File: config.mk
export PLATFORM = ihp-sg13g2
export DESIGN_NAME = apb4_master_arbiter
export DESIGN_NICKNAME = d
export VERILOG_FILES = /design/src/rtl/apb4_master_arbiter.sv
export SDC_FILE = /design/constraint.sdc
export NUM_CORES = 1
export LEC_CHECK = 0
export ABC_AREA = 1
export ABC_CLOCK_PERIOD_IN_PS = 2800
export BUFFER_PORTS_ARGS = -buffer_cell sg13g2_buf_2
export CORE_MARGIN = 20
export CORE_UTILIZATION = 52
export CTS_CLUSTER_DIAMETER = 80
export DETAILED_ROUTE_END_ITERATION = 6
export PLACE_DENSITY = 0.87
export SYNTH_ARGS = -nofsm -noshare
export SYNTH_HDL_FRONTEND = slang
export SYNTH_SLANG_ARGS = --single-unit
export TNS_END_PERCENT = 10
File: constraint.sdc
create_clock -name clk -period 2.8 [get_ports clk]
set_input_delay 0.56 -clock clk [delete_from_list [all_inputs] [get_ports clk]]
set_output_delay 0.56 -clock clk [all_outputs]
set_load 0.02 [all_outputs]
File: src/rtl/apb4_master_arbiter.sv
// apb4_master_arbiter: round-robin arbiter that lets NUM_REQ requesters
// share a single APB4 master port through an IDLE/SETUP/ACCESS FSM.
// Optional macro APB4_ARB_TIMEOUT_EN: abort ACCESS with rsp_err after
// TIMEOUT_CYCLES wait cycles (undefined: ACCESS waits indefinitely).
// Ports:
//   clk, rst               clock, synchronous active-high reset
//   req_valid/ready        per-requester command handshake
//   req_write/addr/wdata   per-requester command, packed by requester
//   rsp_valid              one-cycle completion pulse to the owner
//   rsp_rdata, rsp_err     shared response data/error, valid with rsp_valid
//   psel..pslverr          APB4 master side
module apb4_master_arbiter #(
   parameter int NUM_REQ        = 2,
   parameter int ADDR_WIDTH     = 3,
   parameter int DATA_WIDTH     = 32,
   parameter int TIMEOUT_CYCLES = 16
) (
   input  logic                             clk,
   input  logic                             rst,
   input  logic [NUM_REQ-1:0]               req_valid,
   output logic [NUM_REQ-1:0]               req_ready,
   input  logic [NUM_REQ-1:0]               req_write,
   input  logic [NUM_REQ*ADDR_WIDTH-1:0]    req_addr,
   input  logic [NUM_REQ*DATA_WIDTH-1:0]    req_wdata,
   output logic [NUM_REQ-1:0]               rsp_valid,
   output logic [DATA_WIDTH-1:0]            rsp_rdata,
   output logic                             rsp_err,
   output logic                             psel,
   output logic                             penable,
   output logic                             pwrite,
   output logic [ADDR_WIDTH-1:0]            paddr,
   output logic [DATA_WIDTH-1:0]            pwdata,
   input  logic [DATA_WIDTH-1:0]            prdata,
   input  logic                             pready,
   input  logic                             pslverr
);

   localparam int IW = $clog2(NUM_REQ);

   typedef enum logic [1:0] {
      S_IDLE,
      S_SETUP,
      S_ACCESS
   } state_t;

   state_t                r_state;
   state_t                w_state_nxt;
   logic [IW-1:0]         r_last_grant;
   logic [IW-1:0]         w_last_nxt;
   logic [IW-1:0]         r_owner;
   logic [IW-1:0]         w_owner_nxt;
   logic                  r_psel;
   logic                  w_psel_nxt;
   logic                  r_penable;
   logic                  w_penable_nxt;
   logic                  r_pwrite;
   logic                  w_pwrite_nxt;
   logic [ADDR_WIDTH-1:0] r_paddr;
   logic [ADDR_WIDTH-1:0] w_paddr_nxt;
   logic [DATA_WIDTH-1:0] r_pwdata;
   logic [DATA_WIDTH-1:0] w_pwdata_nxt;
   logic [NUM_REQ-1:0]    r_rsp_valid;
   logic [NUM_REQ-1:0]    w_rsp_valid_nxt;
   logic [DATA_WIDTH-1:0] r_rsp_rdata;
   logic [DATA_WIDTH-1:0] w_rsp_rdata_nxt;
   logic                  r_rsp_err;
   logic                  w_rsp_err_nxt;
   logic [NUM_REQ-1:0]    w_ready;

   logic                  w_any_hi;
   logic                  w_any_lo;
   logic [IW-1:0]         w_win_hi;
   logic [IW-1:0]         w_win_lo;
   logic                  w_any;
   logic [IW-1:0]         w_win;
   logic                  w_sel_write;
   logic [ADDR_WIDTH-1:0] w_sel_addr;
   logic [DATA_WIDTH-1:0] w_sel_wdata;
   logic                  w_timeout;

   // Round-robin: the lowest valid index above last_grant wins; if none,
   // wrap around to the lowest valid index at or below last_grant.
   always_comb begin
      w_any_hi = 1'b0;
      w_any_lo = 1'b0;
      w_win_hi = '0;
      w_win_lo = '0;
      for (int i = NUM_REQ - 1; i >= 0; i--) begin
         if (req_valid[i]) begin
            if (IW'(i) > r_last_grant) begin
               w_any_hi = 1'b1;
               w_win_hi = IW'(i);
            end else begin
               w_any_lo = 1'b1;
               w_win_lo = IW'(i);
            end
         end
      end
   end

   assign w_any = w_any_hi | w_any_lo;
   assign w_win = w_any_hi ? w_win_hi : w_win_lo;

   always_comb begin
      w_sel_write = 1'b0;
      w_sel_addr  = '0;
      w_sel_wdata = '0;
      for (int i = 0; i < NUM_REQ; i++) begin
         if (IW'(i) == w_win) begin
            w_sel_write = req_write[i];
            w_sel_addr  = req_addr[i*ADDR_WIDTH +: ADDR_WIDTH];
            w_sel_wdata = req_wdata[i*DATA_WIDTH +: DATA_WIDTH];
         end
      end
   end

`ifdef APB4_ARB_TIMEOUT_EN
   localparam int CW = $clog2(TIMEOUT_CYCLES + 1);

   logic [CW-1:0] r_tcnt;

   // Counts ACCESS cycles with pready low; fires on the last allowed one.
   always_ff @(posedge clk) begin
      if (rst) begin
         r_tcnt <= '0;
      end else if (r_state == S_ACCESS && !pready) begin
         r_tcnt <= r_tcnt + 1'b1;
      end else begin
         r_tcnt <= '0;
      end
   end

   assign w_timeout = (r_state == S_ACCESS) && !pready &&
                      (r_tcnt == CW'(TIMEOUT_CYCLES - 1));
`else
   logic [31:0] w_unused_to;

   assign w_unused_to = 32'(TIMEOUT_CYCLES);
   assign w_timeout   = 1'b0;
`endif

   always_comb begin
      w_state_nxt     = r_state;
      w_last_nxt      = r_last_grant;
      w_owner_nxt     = r_owner;
      w_psel_nxt      = r_psel;
      w_penable_nxt   = r_penable;
      w_pwrite_nxt    = r_pwrite;
      w_paddr_nxt     = r_paddr;
      w_pwdata_nxt    = r_pwdata;
      w_rsp_valid_nxt = '0;
      w_rsp_rdata_nxt = '0;
      w_rsp_err_nxt   = 1'b0;
      w_ready         = '0;
      unique case (r_state)
         S_IDLE: begin
            if (w_any) begin
               w_ready       = NUM_REQ'(1) << w_win;
               w_owner_nxt   = w_win;
               w_last_nxt    = w_win;
               w_psel_nxt    = 1'b1;
               w_penable_nxt = 1'b0;
               w_pwrite_nxt  = w_sel_write;
               w_paddr_nxt   = w_sel_addr;
               w_pwdata_nxt  = w_sel_write ? w_sel_wdata : '0;
               w_state_nxt   = S_SETUP;
            end
         end
         S_SETUP: begin
            w_penable_nxt = 1'b1;
            w_state_nxt   = S_ACCESS;
         end
         S_ACCESS: begin
            if (pready || w_timeout) begin
               w_psel_nxt      = 1'b0;
               w_penable_nxt   = 1'b0;
               w_rsp_valid_nxt = NUM_REQ'(1) << r_owner;
               w_state_nxt     = S_IDLE;
               if (pready) begin
                  w_rsp_rdata_nxt = r_pwrite ? '0 : prdata;
                  w_rsp_err_nxt   = pslverr;
               end else begin
                  w_rsp_err_nxt   = 1'b1;
               end
            end
         end
         default: begin
            w_psel_nxt    = 1'b0;
            w_penable_nxt = 1'b0;
            w_state_nxt   = S_IDLE;
         end
      endcase
   end

   always_ff @(posedge clk) begin
      if (rst) begin
         r_state      <= S_IDLE;
         r_last_grant <= IW'(NUM_REQ - 1);
         r_owner      <= '0;
         r_psel       <= 1'b0;
         r_penable    <= 1'b0;
         r_pwrite     <= 1'b0;
         r_paddr      <= '0;
         r_pwdata     <= '0;
         r_rsp_valid  <= '0;
         r_rsp_rdata  <= '0;
         r_rsp_err    <= 1'b0;
      end else begin
         r_state      <= w_state_nxt;
         r_last_grant <= w_last_nxt;
         r_owner      <= w_owner_nxt;
         r_psel       <= w_psel_nxt;
         r_penable    <= w_penable_nxt;
         r_pwrite     <= w_pwrite_nxt;
         r_paddr      <= w_paddr_nxt;
         r_pwdata     <= w_pwdata_nxt;
         r_rsp_valid  <= w_rsp_valid_nxt;
         r_rsp_rdata  <= w_rsp_rdata_nxt;
         r_rsp_err    <= w_rsp_err_nxt;
      end
   end

   assign req_ready = w_ready;
   assign rsp_valid = r_rsp_valid;
   assign rsp_rdata = r_rsp_rdata;
   assign rsp_err   = r_rsp_err;
   assign psel      = r_psel;
   assign penable   = r_penable;
   assign pwrite    = r_pwrite;
   assign paddr     = r_paddr;
   assign pwdata    = r_pwdata;

endmodule

Word-level counts from Yosys, hierarchy flattened. Index checks and enable logic that the tools add are counted.

Flip-flop bits (word level): 77. Logic and storage cells: 49.

Order comparisons: 1. Eq/ne operators: 4. Shift operators: 2. Multiplexer cells: 21. Bitwise operators: 4. Reduce and logical (&&, ||, !) cells: 6.

Operators by type and width (number): 32-bit two-way mux (2); 1-bit two-way mux (11); 2-bit two-way mux (4); 1-bit one-hot mux with 3 select lines (2); 2-bit one-hot mux with 3 select lines (1); 2-bit inequality test (second input constant) (2); 2-bit AND reduction (2); 4-bit OR reduction (1); 1-bit by 1-bit left shift with 2-bit output (first input constant) (2); 3-bit two-way mux (1); 1-bit NOT (3); 3-bit AND reduction (1); 3-bit OR reduction (1); 2-bit by 1-bit equality test with 1-bit output (second input constant) (1); 2-bit equality test (second input constant) (1); 2-bit logical NOT (1); 1-bit > comparator (first input constant) (1); 1-bit bitwise OR (1).

Logic depth before layout (Yosys ltp). Gate-level depths: netlist (run 1).

Word-level depth: 8. Mapped depth: 9.

Worst setup path after synthesis (run 1). Ideal clock, no wire load.

Path type: input to output. Start point: in req_valid[0]. End point: out req_ready[0]. Arrival time: 1.025 ns. Required time: 2.240 ns. Path slack: 1.215 ns. Stages on the path: 5. Cells stage by stage: nor2_1 nor2_2 inv_2 buf_4 nor2b_1.

Word-level cells in the longest chain between the ends: 5. Elaborated cells on any way between the ends: 7. Those cells by class: shift (1); mux (5); bitwise (1).

RTL lines: start: declaration (line 20) `input logic [NUM_REQ-1:0] req_valid,`; 1-bit two-way mux (line 89) `if (req_valid[i]) begin`; 1-bit two-way mux (line 102) `assign w_win = w_any_hi ? w_win_hi : w_win_lo;`; 1-bit by 1-bit left shift with 2-bit output (line 158) `w_ready = NUM_REQ'(1) << w_win;`; 2-bit two-way mux (*) (line 157) `if (w_any) begin`; 2-bit two-way mux (*) (line 155) `unique case (r_state)`; end: declaration (line 21) `output logic [NUM_REQ-1:0] req_ready,`.

Every way passes the cells marked *; elsewhere a longest branch is shown, timed or not.

Worst setup path in the final report (run 1). Ends and elaborated chain as after synthesis.

==> impl_metrics.env, run 1 <==
export IMPL_root_buffer="buf_4"
export IMPL_dieWidth_um=153
export IMPL_vias_per_cell=4.55
export IMPL_wl_metal3_um=6850
export IMPL_final_hold_viol_count=0
export IMPL_io_pins=185
export IMPL_min_path_cells=1
export IMPL_drt_iter0_markers=151
export IMPL_n_antenna_cell=0
export IMPL_r2r_start="r_last_grant$_SDFFE_PP1P_"
export IMPL_die_area_sq_um=23400
export IMPL_regArea_sq_um=3720
export IMPL_critPathSlowestCell="buf_1"
export IMPL_hold_end="rsp_valid[0]$_SDFF_PP0_"
export IMPL_finalPower_uw=2570
export IMPL_ant_nets=0
export IMPL_layout_drive_gt1_share_pct=40.6
export IMPL_synth_seq_area_share_pct=56.0
export IMPL_wl_um=14900
export IMPL_gp_congestion=0.609
export IMPL_antenna_found_initial=0
export IMPL_critPathBufInv=3
export IMPL_avgSynthCellArea_sq_um=17.5
export IMPL_r2r_end="pwdata[10]$_SDFFE_PP0P_"
export IMPL_cts_resized=0
export IMPL_synth_main_ff_cell="dfrbpq_1"
export IMPL_final_setup_viol_count=0
export IMPL_pwr_share_clk_pct=27.4
export IMPL_powerDensity_nw_per_um2=284
export IMPL_reg2reg_slack_ns=1.39
export IMPL_internal_power_uw=2100
export IMPL_p_seq_share_pct=60.5
export IMPL_grt_max_degree=17
export IMPL_wl_per_cell_um=22.3
export IMPL_irDropWorstVdd_uv=3900
export IMPL_die_h_um=153
export IMPL_violations="fanout limit"
export IMPL_fanout_violations=1
export IMPL_vias=3023
export IMPL_wl_metal2_um=7570
export IMPL_p_leak_uw=0.266
export IMPL_cts_max_level=4
export IMPL_crit_required_ns=2.24
export IMPL_grt_ovfl_total=0
export IMPL_cp_top_family="buffers and inverters"
export IMPL_status="finished with violations"
export IMPL_dr_pass1_iters=4
export IMPL_area_growth_pct=36.1
export IMPL_crit_arrival_ns=1.16
export IMPL_dp_cells=644
export IMPL_n_fill_cell=574
export IMPL_remaining_drc_errors=0
export IMPL_setup_slack_ns=1.08
export IMPL_max_stage_delay_ns=0.16
export IMPL_dp_hpwl_um=12800
export IMPL_start_kind="input port"
export IMPL_final_core_util_pct=73.2
export IMPL_cts_sinks=76
export IMPL_port_buffers=184
export IMPL_rsz0062_at_grt="false"
export IMPL_fp_coreArea_sq_um=12400
export IMPL_rows=29
export IMPL_grt_pass1_vias=3190
export IMPL_path_class="input port to output pin"
export IMPL_finClkSkew_ns=0.00516
export IMPL_top_layer_used="Metal4"
export IMPL_hold_buffers=0
export IMPL_tightest_slew_ns=0.232
export IMPL_netlist_area_sq_um=6650
export IMPL_max_slew_margin_pct=90.8
export IMPL_holdCritPathClass="flop to flop"
export IMPL_ys_ff_latch=76
export IMPL_dr_wl_metal4_um=431
export IMPL_reg2reg_depth=10
export IMPL_initial_utilization_pct=53.8
export IMPL_hp_start="r_owner$_SDFFE_PP0P_"
export IMPL_crit_fanout=8
export IMPL_grt_pass1_wl_um=22200
export IMPL_cap_viol_max_count=0
export IMPL_p_switching_uw=467
export IMPL_finalNonFillerCells=665
export IMPL_ys_types=27
export IMPL_path_clk_slew_ns=0.03
export IMPL_tritoncts="done"
export IMPL_post_place_ws_ns=0.958
export IMPL_tap_cells=0
export IMPL_multi_input_area_sq_um=2210
export IMPL_fin_nets=773
export IMPL_finalMaxSlewViolations=0
export IMPL_netlist_instances=379
export IMPL_ys_warn_count=1
export IMPL_end_kind="output pin"
export IMPL_cts_setup_buffers=0
export IMPL_cts_buffers=17
export IMPL_setup_tns_final_ns=0
export IMPL_clock_latency_ns=0.33
export IMPL_switching_share_pct=18.2
export IMPL_grt_use_total_pct=8.66
export IMPL_clk_path_buf_depth=2
export IMPL_fmax_ghz=0.581
export IMPL_cp_cell_sequence="buf_2 > nand2_2 > nand2_2 > buf_1 > nor2b_1 > buf_2"
export IMPL_finalCritPeriodShare_pct=61.4
export IMPL_comb_power_share_pct=12.1
export IMPL_period_needed_ns=1.72
## flip-flops by register name, indices dropped and copies added, names as in the netlist, 2 cells and up
register / cells
rsp_rdata: 32
paddr: 3
rsp_valid: 2
pwdata: 32
## worst max-delay path by stage
stage / start / end / slack (ns) / depth (start not counted)
6_report: req_valid[0] / req_ready[0] / 1.08 / 6
2_1_floorplan: req_valid[0] / req_ready[0] / 1.21 / 5
5_1_grt: req_valid[0] / req_ready[0] / 1.01 / 6
4_1_cts: req_valid[0] / req_ready[0] / 1.06 / 6
3_5_place_dp: req_valid[0] / pwdata[13]$_SDFFE_PP0P_ / 0.96 / 11
3_3_place_gp: req_valid[0] / pwdata[13]$_SDFFE_PP0P_ / 1.01 / 11
## cell usage after synthesis, types with 4 or more instances
cell | number | area (sq um)
buf_4 | 4 | 58.1
nor2b_1 | 35 | 318
nor2_1 | 5 | 36.3
inv_1 | 41 | 223
buf_2 | 9 | 81.6
nand2_1 | 78 | 566
buf_8 | 6 | 142
dfrbpq_1 | 76 | 3720
a21oi_1 | 8 | 72.6
nand2_2 | 33 | 359
a21oi_2 | 30 | 435
o21ai_1 | 35 | 318
## power groups by stage
| stage | Clock [uW] | Combinational [uW] | Sequential [uW] |
|---|---|---|---|
| 2_1_floorplan | 0 | 201 | 1590 |
| 3_3_place_gp | 0 | 303 | 1570 |
| 3_5_place_dp | 0 | 310 | 1570 |
| 4_1_cts | 724 | 312 | 1550 |
| 5_1_grt | 763 | 343 | 1560 |
| 6_report | 704 | 310 | 1550 |
## cell type report
cell class                      count  share of cell area, %
Sequential cell                    76                   41.2
Timing Repair Buffer              214                   20.9
Inverter                           44                   2.87
Multi-Input combinational cell    234                   24.4
Clock buffer                       17                   4.33
Tie cell                           76                   6.10
Clock inverter                      4                  0.241
## worst reg2reg max path, stage by stage, from the launching register on
cell	delay, ns
dfrbpq_1	0.19
nand2_2	0.06
nand2_2	0.08
buf_1	0.17
buf_1	0.16
buf_1	0.16
buf_1	0.18
nand2_1	0.08
o21ai_1	0.06
nand2_2	0.08
a21oi_2	0.06
## layout by cell type, fill, tap and decap left out
cell      count
nor2b_2       1
buf_8        16
dfrbpq_1     76
nor4_1        1
tiehi        76
nand2_2      33
buf_1        30
inv_1        45
buf_2       184
nor2_1        5
o21ai_1      35
nand2b_2      1
nor3_1        1
nor2b_1      35
inv_4         1
nand2_1      78
a21oi_2      30
inv_2         1
buf_4         1
nor2_2        1
nand3b_1      1
nand2b_1      2
a21oi_1       8
inv_8         1
nand3_1       2
## kinds of logic (layout without fill, tap and decap cells)
logic type	after synthesis	after routing	share of synthesized area [%]
AO/OA/AOI/OAI	73	73	12.4
buffers and inverters	68	279	10.6
flip-flops	76	76	56.0
other	1	76	0.109
AND/OR/NAND/NOR	161	161	20.9
## metal layers
| layer | track usage [%] | vias up |
|---|---|---|
| Metal2 | 21.2 | 1252 |
| Metal4 | 0 | 0 |
| Metal1 | - | 1725 |
| Metal5 | 0 | - |
| Metal3 | 14.2 | 46 |
## stage by stage
stage          hold WS [ns]  cell area, sq um
3_3_place_gp          0.253              8630
3_5_place_dp          0.265              8630
2_1_floorplan         0.242              7190
4_1_cts               0.270              9050
5_1_grt               0.279              9050
6_report              0.264              9050
Power figures use the tool's default switching activity.
==> inputs of run 2 (changes only) <==
- ABC_CLOCK_PERIOD_IN_PS: 2800 -> 1450
- CORE_UTILIZATION: 52 -> 44
- PLACE_DENSITY: 0.87 -> 0.78
- clock period: 2.8 -> 1.45 ns (I/O delays scaled with it)
==> run 2 against run 1 <==
  * The flow still finishes with violations (fanout limit)
  * Largest cell class unchanged
  * Die area rose by 13%
  * Worst setup slack got worse by 1.0 ns
  * Combinational power rose by 110%
==> impl_metrics.env, run 2 (synthesized netlist as in run 1, its figures left out) <==
export IMPL_cts_sinks=76
export IMPL_start_kind="flop"
export IMPL_status="finished with violations"
export IMPL_grt_pass1_vias=3387
export IMPL_fp_coreArea_sq_um=14300
export IMPL_tritoncts="done"
export IMPL_violations="fanout limit"
export IMPL_cts_max_level=4
export IMPL_finalCritPeriodShare_pct=94.2
export IMPL_holdCritPathClass="input port to flop"
export IMPL_cts_buffers=17
export IMPL_r2r_end="pwdata[6]$_SDFFE_PP0P_"
export IMPL_clk_path_buf_depth=2
export IMPL_vias_per_cell=4.47
export IMPL_vias=3008
export IMPL_final_hold_viol_count=0
export IMPL_wl_metal2_um=7890
export IMPL_r2r_start="penable$_SDFFE_PP0P_"
export IMPL_max_slew_margin_pct=90.3
export IMPL_initial_utilization_pct=46.4
export IMPL_crit_arrival_ns=1.08
export IMPL_final_setup_viol_count=0
export IMPL_wl_um=15300
export IMPL_tightest_slew_ns=0.244
export IMPL_n_fill_cell=759
export IMPL_gp_congestion=0.587
export IMPL_rows=31
export IMPL_hold_slack_ns=0.107
export IMPL_cp_top_family="buffers and inverters"
export IMPL_fmax_ghz=0.732
export IMPL_wl_per_cell_um=22.7
export IMPL_n_antenna_cell=0
export IMPL_dieWidth_um=163
export IMPL_grt_use_total_pct=7.87
export IMPL_io_pins=185
export IMPL_period_needed_ns=1.37
export IMPL_antenna_found_initial=0
export IMPL_ant_nets=0
export IMPL_reg2reg_slack_ns=0.21
export IMPL_grt_max_degree=17
export IMPL_hold_end="rsp_rdata[28]$_SDFF_PP0_"
export IMPL_reg2reg_depth=9
export IMPL_layout_common_cells="buf_2, nand2_1, dfrbpq_1, tiehi, inv_1"
export IMPL_regArea_sq_um=3720
export IMPL_cp_num_cells=6
export IMPL_p_leak_uw=0.378
export IMPL_cp_cell_sequence="nand2_2 > nand2_2 > buf_4 > buf_2 > nor2b_1 > buf_2"
export IMPL_grt_ovfl_total=0
export IMPL_powerDensity_nw_per_um2=548
export IMPL_finalPower_uw=5030
export IMPL_grt_pass1_wl_um=22900
export IMPL_critPathSlowestCell="dfrbpq_1"
export IMPL_die_h_um=163
export IMPL_setup_tns_final_ns=0
export IMPL_die_area_sq_um=26500
export IMPL_rsz0062_at_grt="false"
export IMPL_hold_buffers=0
export IMPL_fin_nets=781
export IMPL_path_class="flop to output pin"
export IMPL_finClkSkew_ns=0.00629
export IMPL_critPathBufInv=3
export IMPL_crit_fanout=8
export IMPL_dr_wl_metal4_um=99
export IMPL_finalMaxSlewViolations=0
export IMPL_root_buffer="buf_4"
export IMPL_end_kind="output pin"
export IMPL_crit_required_ns=1.16
export IMPL_cap_viol_max_count=0
export IMPL_multi_input_area_sq_um=2210
export IMPL_layout_drive_gt1_share_pct=41.9
export IMPL_path_clk_slew_ns=0.03
export IMPL_hp_start="prdata[28]"
export IMPL_wl_metal3_um=7310
export IMPL_drt_iter0_markers=99
export IMPL_mostFrequentLayoutCell="buf_2"
export IMPL_area_growth_pct=38.1
export IMPL_tap_cells=0
export IMPL_irDropWorstVdd_uv=7960
export IMPL_fanout_violations=1
export IMPL_port_buffers=184
export IMPL_min_path_cells=2
export IMPL_dp_hpwl_um=13100
export IMPL_clock_latency_ns=0.33
export IMPL_remaining_drc_errors=0
export IMPL_dr_pass1_iters=4
export IMPL_max_stage_delay_ns=0.21
==> run 2: cell count changes in the layout (fill, tap and decap cells not counted), sizes merged <==
cell  previous run  this run
buf            231       239
==> run 2: stage by stage <==
step / cell area [sq um] / cells / setup slack (ns) / util, %
global placement: 8750 / 650 / 0.181 / 61.0
finish: 9180 / 673 / 0.0836 / 64.0
global route: 9180 / 673 / 0.0142 / 64.0
CTS: 9160 / 671 / 0.0155 / 63.9
floorplan: 7190 / 454 / 0.385 / -
detailed placement: 8750 / 650 / 0.156 / 61.0
==> run 2: worst max-delay path by stage <==
| stage | from | end | slack, ns |
|---|---|---|---|
| after floorplan | penable$_SDFFE_PP0P_ | req_ready[0] | 0.39 |
| after global placement | rst | rsp_rdata[23]$_SDFF_PP0_ | 0.18 |
| after detailed placement | rst | rsp_rdata[23]$_SDFF_PP0_ | 0.16 |
| after CTS | r_last_grant$_SDFFE_PP1P_ | req_ready[0] | 0.02 |
| after global routing | r_last_grant$_SDFFE_PP1P_ | req_ready[0] | 0.01 |
| final | r_last_grant$_SDFFE_PP1P_ | req_ready[0] | 0.08 |
==> run 2: where the power goes <==
part	total [uW]	switching [uW]	internal, uW
Sequential	3000	35.3	2970
Clock	1380	542	839
Combinational	644	360	284
==> run 2: what timing repair did <==
action | in CTS | in global routing
setup buffers | 0 | 2
endpoints found under the setup margin | 0 | 1
gates resized for setup | 0 | 2
==> run 2: worst reg2reg max path, stage by stage, from the launching register on <==
cell,delay [ns]
dfrbpq_1,0.22
inv_8,0.03
nand2_2,0.07
nor2_2,0.11
buf_1,0.10
nand2_2,0.05
nor2b_2,0.14
buf_1,0.22
nand2_2,0.09
a21oi_2,0.07
==> run 2: layout make-up <==
class	count	share of cell area [%]
Tie cell	76	6.01
Inverter	44	2.83
Clock buffer	17	4.27
Multi-Input combinational cell	234	24.1
Timing Repair Buffer	222	22.0
Sequential cell	76	40.6
Clock inverter	4	0.237
==> run 2: routing by layer <==
metal | up-vias | share of wire, % | global-route usage [%]
Metal5 | - | 0 | 0
Metal4 | 0 | 0.65 | 0
Metal2 | 1235 | 52 | 18.7
Metal3 | 29 | 48 | 13.3
Metal1 | 1744 | - | -
==> inputs of run 3 (changes only) <==
- CAP_MARGIN: default -> 20
- RECOVER_POWER: default -> 50
- SLEW_MARGIN: default -> 5
==> run 3 against run 2 <==
  * The run still ends with fanout limit unresolved
  * Non-clock buffer count did not move
  * Sequential cell count did not move
  * Combinational power fell by 2%
  * Clock skew barely moved
  * Sequential share of layout area rose by 0.57 points
  * Die area did not move
  * Critical endpoint unchanged
  * Highest routed layer unchanged
==> impl_metrics.env, run 3 (synthesized netlist as in run 1, its figures left out) <==
export IMPL_status="finished with violations"
export IMPL_violations="fanout limit"
export IMPL_setup_tns_final_ns=0
export IMPL_hold_end="rsp_rdata[28]$_SDFF_PP0_"
export IMPL_p_seq_share_pct=60.0
export IMPL_r2r_start="penable$_SDFFE_PP0P_"
export IMPL_holdCritPathClass="input port to flop"
export IMPL_path_clk_slew_ns=0.03
export IMPL_reg2reg_depth=9
export IMPL_hold_buffers=0
export IMPL_n_antenna_cell=0
export IMPL_max_slew_margin_pct=90.1
export IMPL_antenna_found_initial=0
export IMPL_gp_congestion=0.587
export IMPL_reg2reg_slack_ns=0.22
export IMPL_max_stage_delay_ns=0.21
export IMPL_cts_sinks=76
export IMPL_cap_viol_max_count=0
export IMPL_io_pins=185
export IMPL_start_kind="flop"
export IMPL_mostFrequentLayoutCell="buf_2"
export IMPL_vias=3007
export IMPL_grt_ovfl_total=0
export IMPL_period_needed_ns=1.37
export IMPL_die_area_sq_um=26500
export IMPL_dpl_instance_area_sq_um=8750
export IMPL_p_switching_uw=932
export IMPL_rsz0062_at_grt="false"
export IMPL_final_setup_viol_count=0
export IMPL_dr_pass1_iters=4
export IMPL_ant_nets=0
export IMPL_switching_share_pct=18.6
export IMPL_root_buffer="buf_4"
export IMPL_fin_area_sq_um=9050
export IMPL_vias_per_cell=4.47
export IMPL_fmax_ghz=0.728
export IMPL_hp_start="prdata[28]"
export IMPL_grt_pass1_wl_um=22900
export IMPL_crit_arrival_ns=1.08
export IMPL_wl_metal3_um=7310
export IMPL_n_fill_cell=798
export IMPL_tightest_slew_ns=0.249
export IMPL_powerDensity_nw_per_um2=553
export IMPL_fp_coreArea_sq_um=14300
export IMPL_crit_fanout=8
export IMPL_die_h_um=163
export IMPL_grt_max_degree=17
export IMPL_cts_max_level=4
export IMPL_clock_latency_ns=0.33
export IMPL_finalMaxSlewViolations=0
export IMPL_clk_path_buf_depth=2
export IMPL_final_core_util_pct=63.1
export IMPL_grt_pass1_vias=3387
export IMPL_r2r_end="pwdata[6]$_SDFFE_PP0P_"
export IMPL_rows=31
export IMPL_p_leak_uw=0.376
export IMPL_wl_metal2_um=7810
export IMPL_fin_nets=781
export IMPL_setup_worst_path_start="r_last_grant$_SDFFE_PP1P_"
export IMPL_layout_common_cells="buf_2, buf_1, nand2_1, dfrbpq_1, tiehi"
export IMPL_tritoncts="done"
export IMPL_crit_required_ns=1.16
export IMPL_tap_cells=0
export IMPL_irDropWorstVdd_uv=9550
export IMPL_remaining_drc_errors=0
export IMPL_final_hold_viol_count=0
export IMPL_fanout_violations=1
export IMPL_internal_power_uw=4070
export IMPL_grt_use_total_pct=7.87
export IMPL_drt_iter0_markers=70
export IMPL_min_path_cells=2
export IMPL_port_buffers=184
export IMPL_dr_wl_metal4_um=100
export IMPL_end_kind="output pin"
export IMPL_initial_utilization_pct=46.4
export IMPL_comb_power_share_pct=12.5
export IMPL_path_class="flop to output pin"
export IMPL_regArea_sq_um=3720
export IMPL_wl_per_cell_um=22.6
export IMPL_dp_hpwl_um=13100
export IMPL_area_growth_pct=36.2
export IMPL_layout_drive_gt1_share_pct=31.5
export IMPL_pwr_share_clk_pct=27.5
export IMPL_finalCritPeriodShare_pct=94.7
export IMPL_cp_cell_sequence="nand2_2 > nand2_2 > buf_4 > buf_2 > nor2b_1 > buf_2"
export IMPL_critPathSlowestCell="dfrbpq_1"
export IMPL_dieWidth_um=163
export IMPL_cts_buffers=17
export IMPL_wl_um=15200
export IMPL_multi_input_area_sq_um=2210
export IMPL_finClkSkew_ns=0.00617
-- run 3: critical path: cells and delay by family, from the launching register on --
family	cells	cell delay [ns]
flip-flops	1	0.21
AND/OR/NAND/NOR	3	0.23
buffers and inverters	3	0.32
-- run 3: metal layers --
metal	global-route usage [%]	share of wire, %
Metal5	0	0
Metal2	18.7	51
Metal4	0	0.66
Metal3	13.3	48
-- run 3: metrics by stage --
stage / hold slack, ns / setup WS, ns / instances / power [uW]
2_1_floorplan: 0.242 / 0.385 / 454 / 3460
3_3_place_gp: 0.265 / 0.181 / 650 / 3660
3_5_place_dp: 0.271 / 0.156 / 650 / 3670
4_1_cts: 0.0908 / 0.0155 / 671 / 5060
5_1_grt: 0.0732 / 0.0142 / 673 / 5200
6_report: 0.107 / 0.0768 / 673 / 5010
-- run 3: cell type report --
class	count	area share, %
clock buffer	17	4.33
clock inverter	4	0.240
inverter	44	2.87
multi-input combinational	234	24.4
sequential	76	41.1
tie	76	6.09
timing repair buffer	222	20.9
-- run 3: power groups by stage --
stage                     combinational [uW]  clock (uW)  sequential (uW)
after detailed placement                 640           0             3030
final                                    628        1380             3000
after global routing                     695        1500             3010
after floorplan                          387           0             3080
after CTS                                642        1420             3000
after global placement                   628           0             3030
-- run 3: repair_timing --
action	CTS	global route
setup endpoints to repair	0	1
gates resized for setup	0	2
hold endpoints to repair	0	0
setup buffers	0	2
-- run 3: how the worst max path moves through the flow --
stage                                     endpoint  slack (ns)
final                                 req_ready[0]        0.08
after global routing                  req_ready[0]        0.01
after CTS                             req_ready[0]        0.02
after detailed placement  rsp_rdata[23]$_SDFF_PP0_        0.16
after global placement    rsp_rdata[23]$_SDFF_PP0_        0.18
after floorplan                       req_ready[0]        0.39
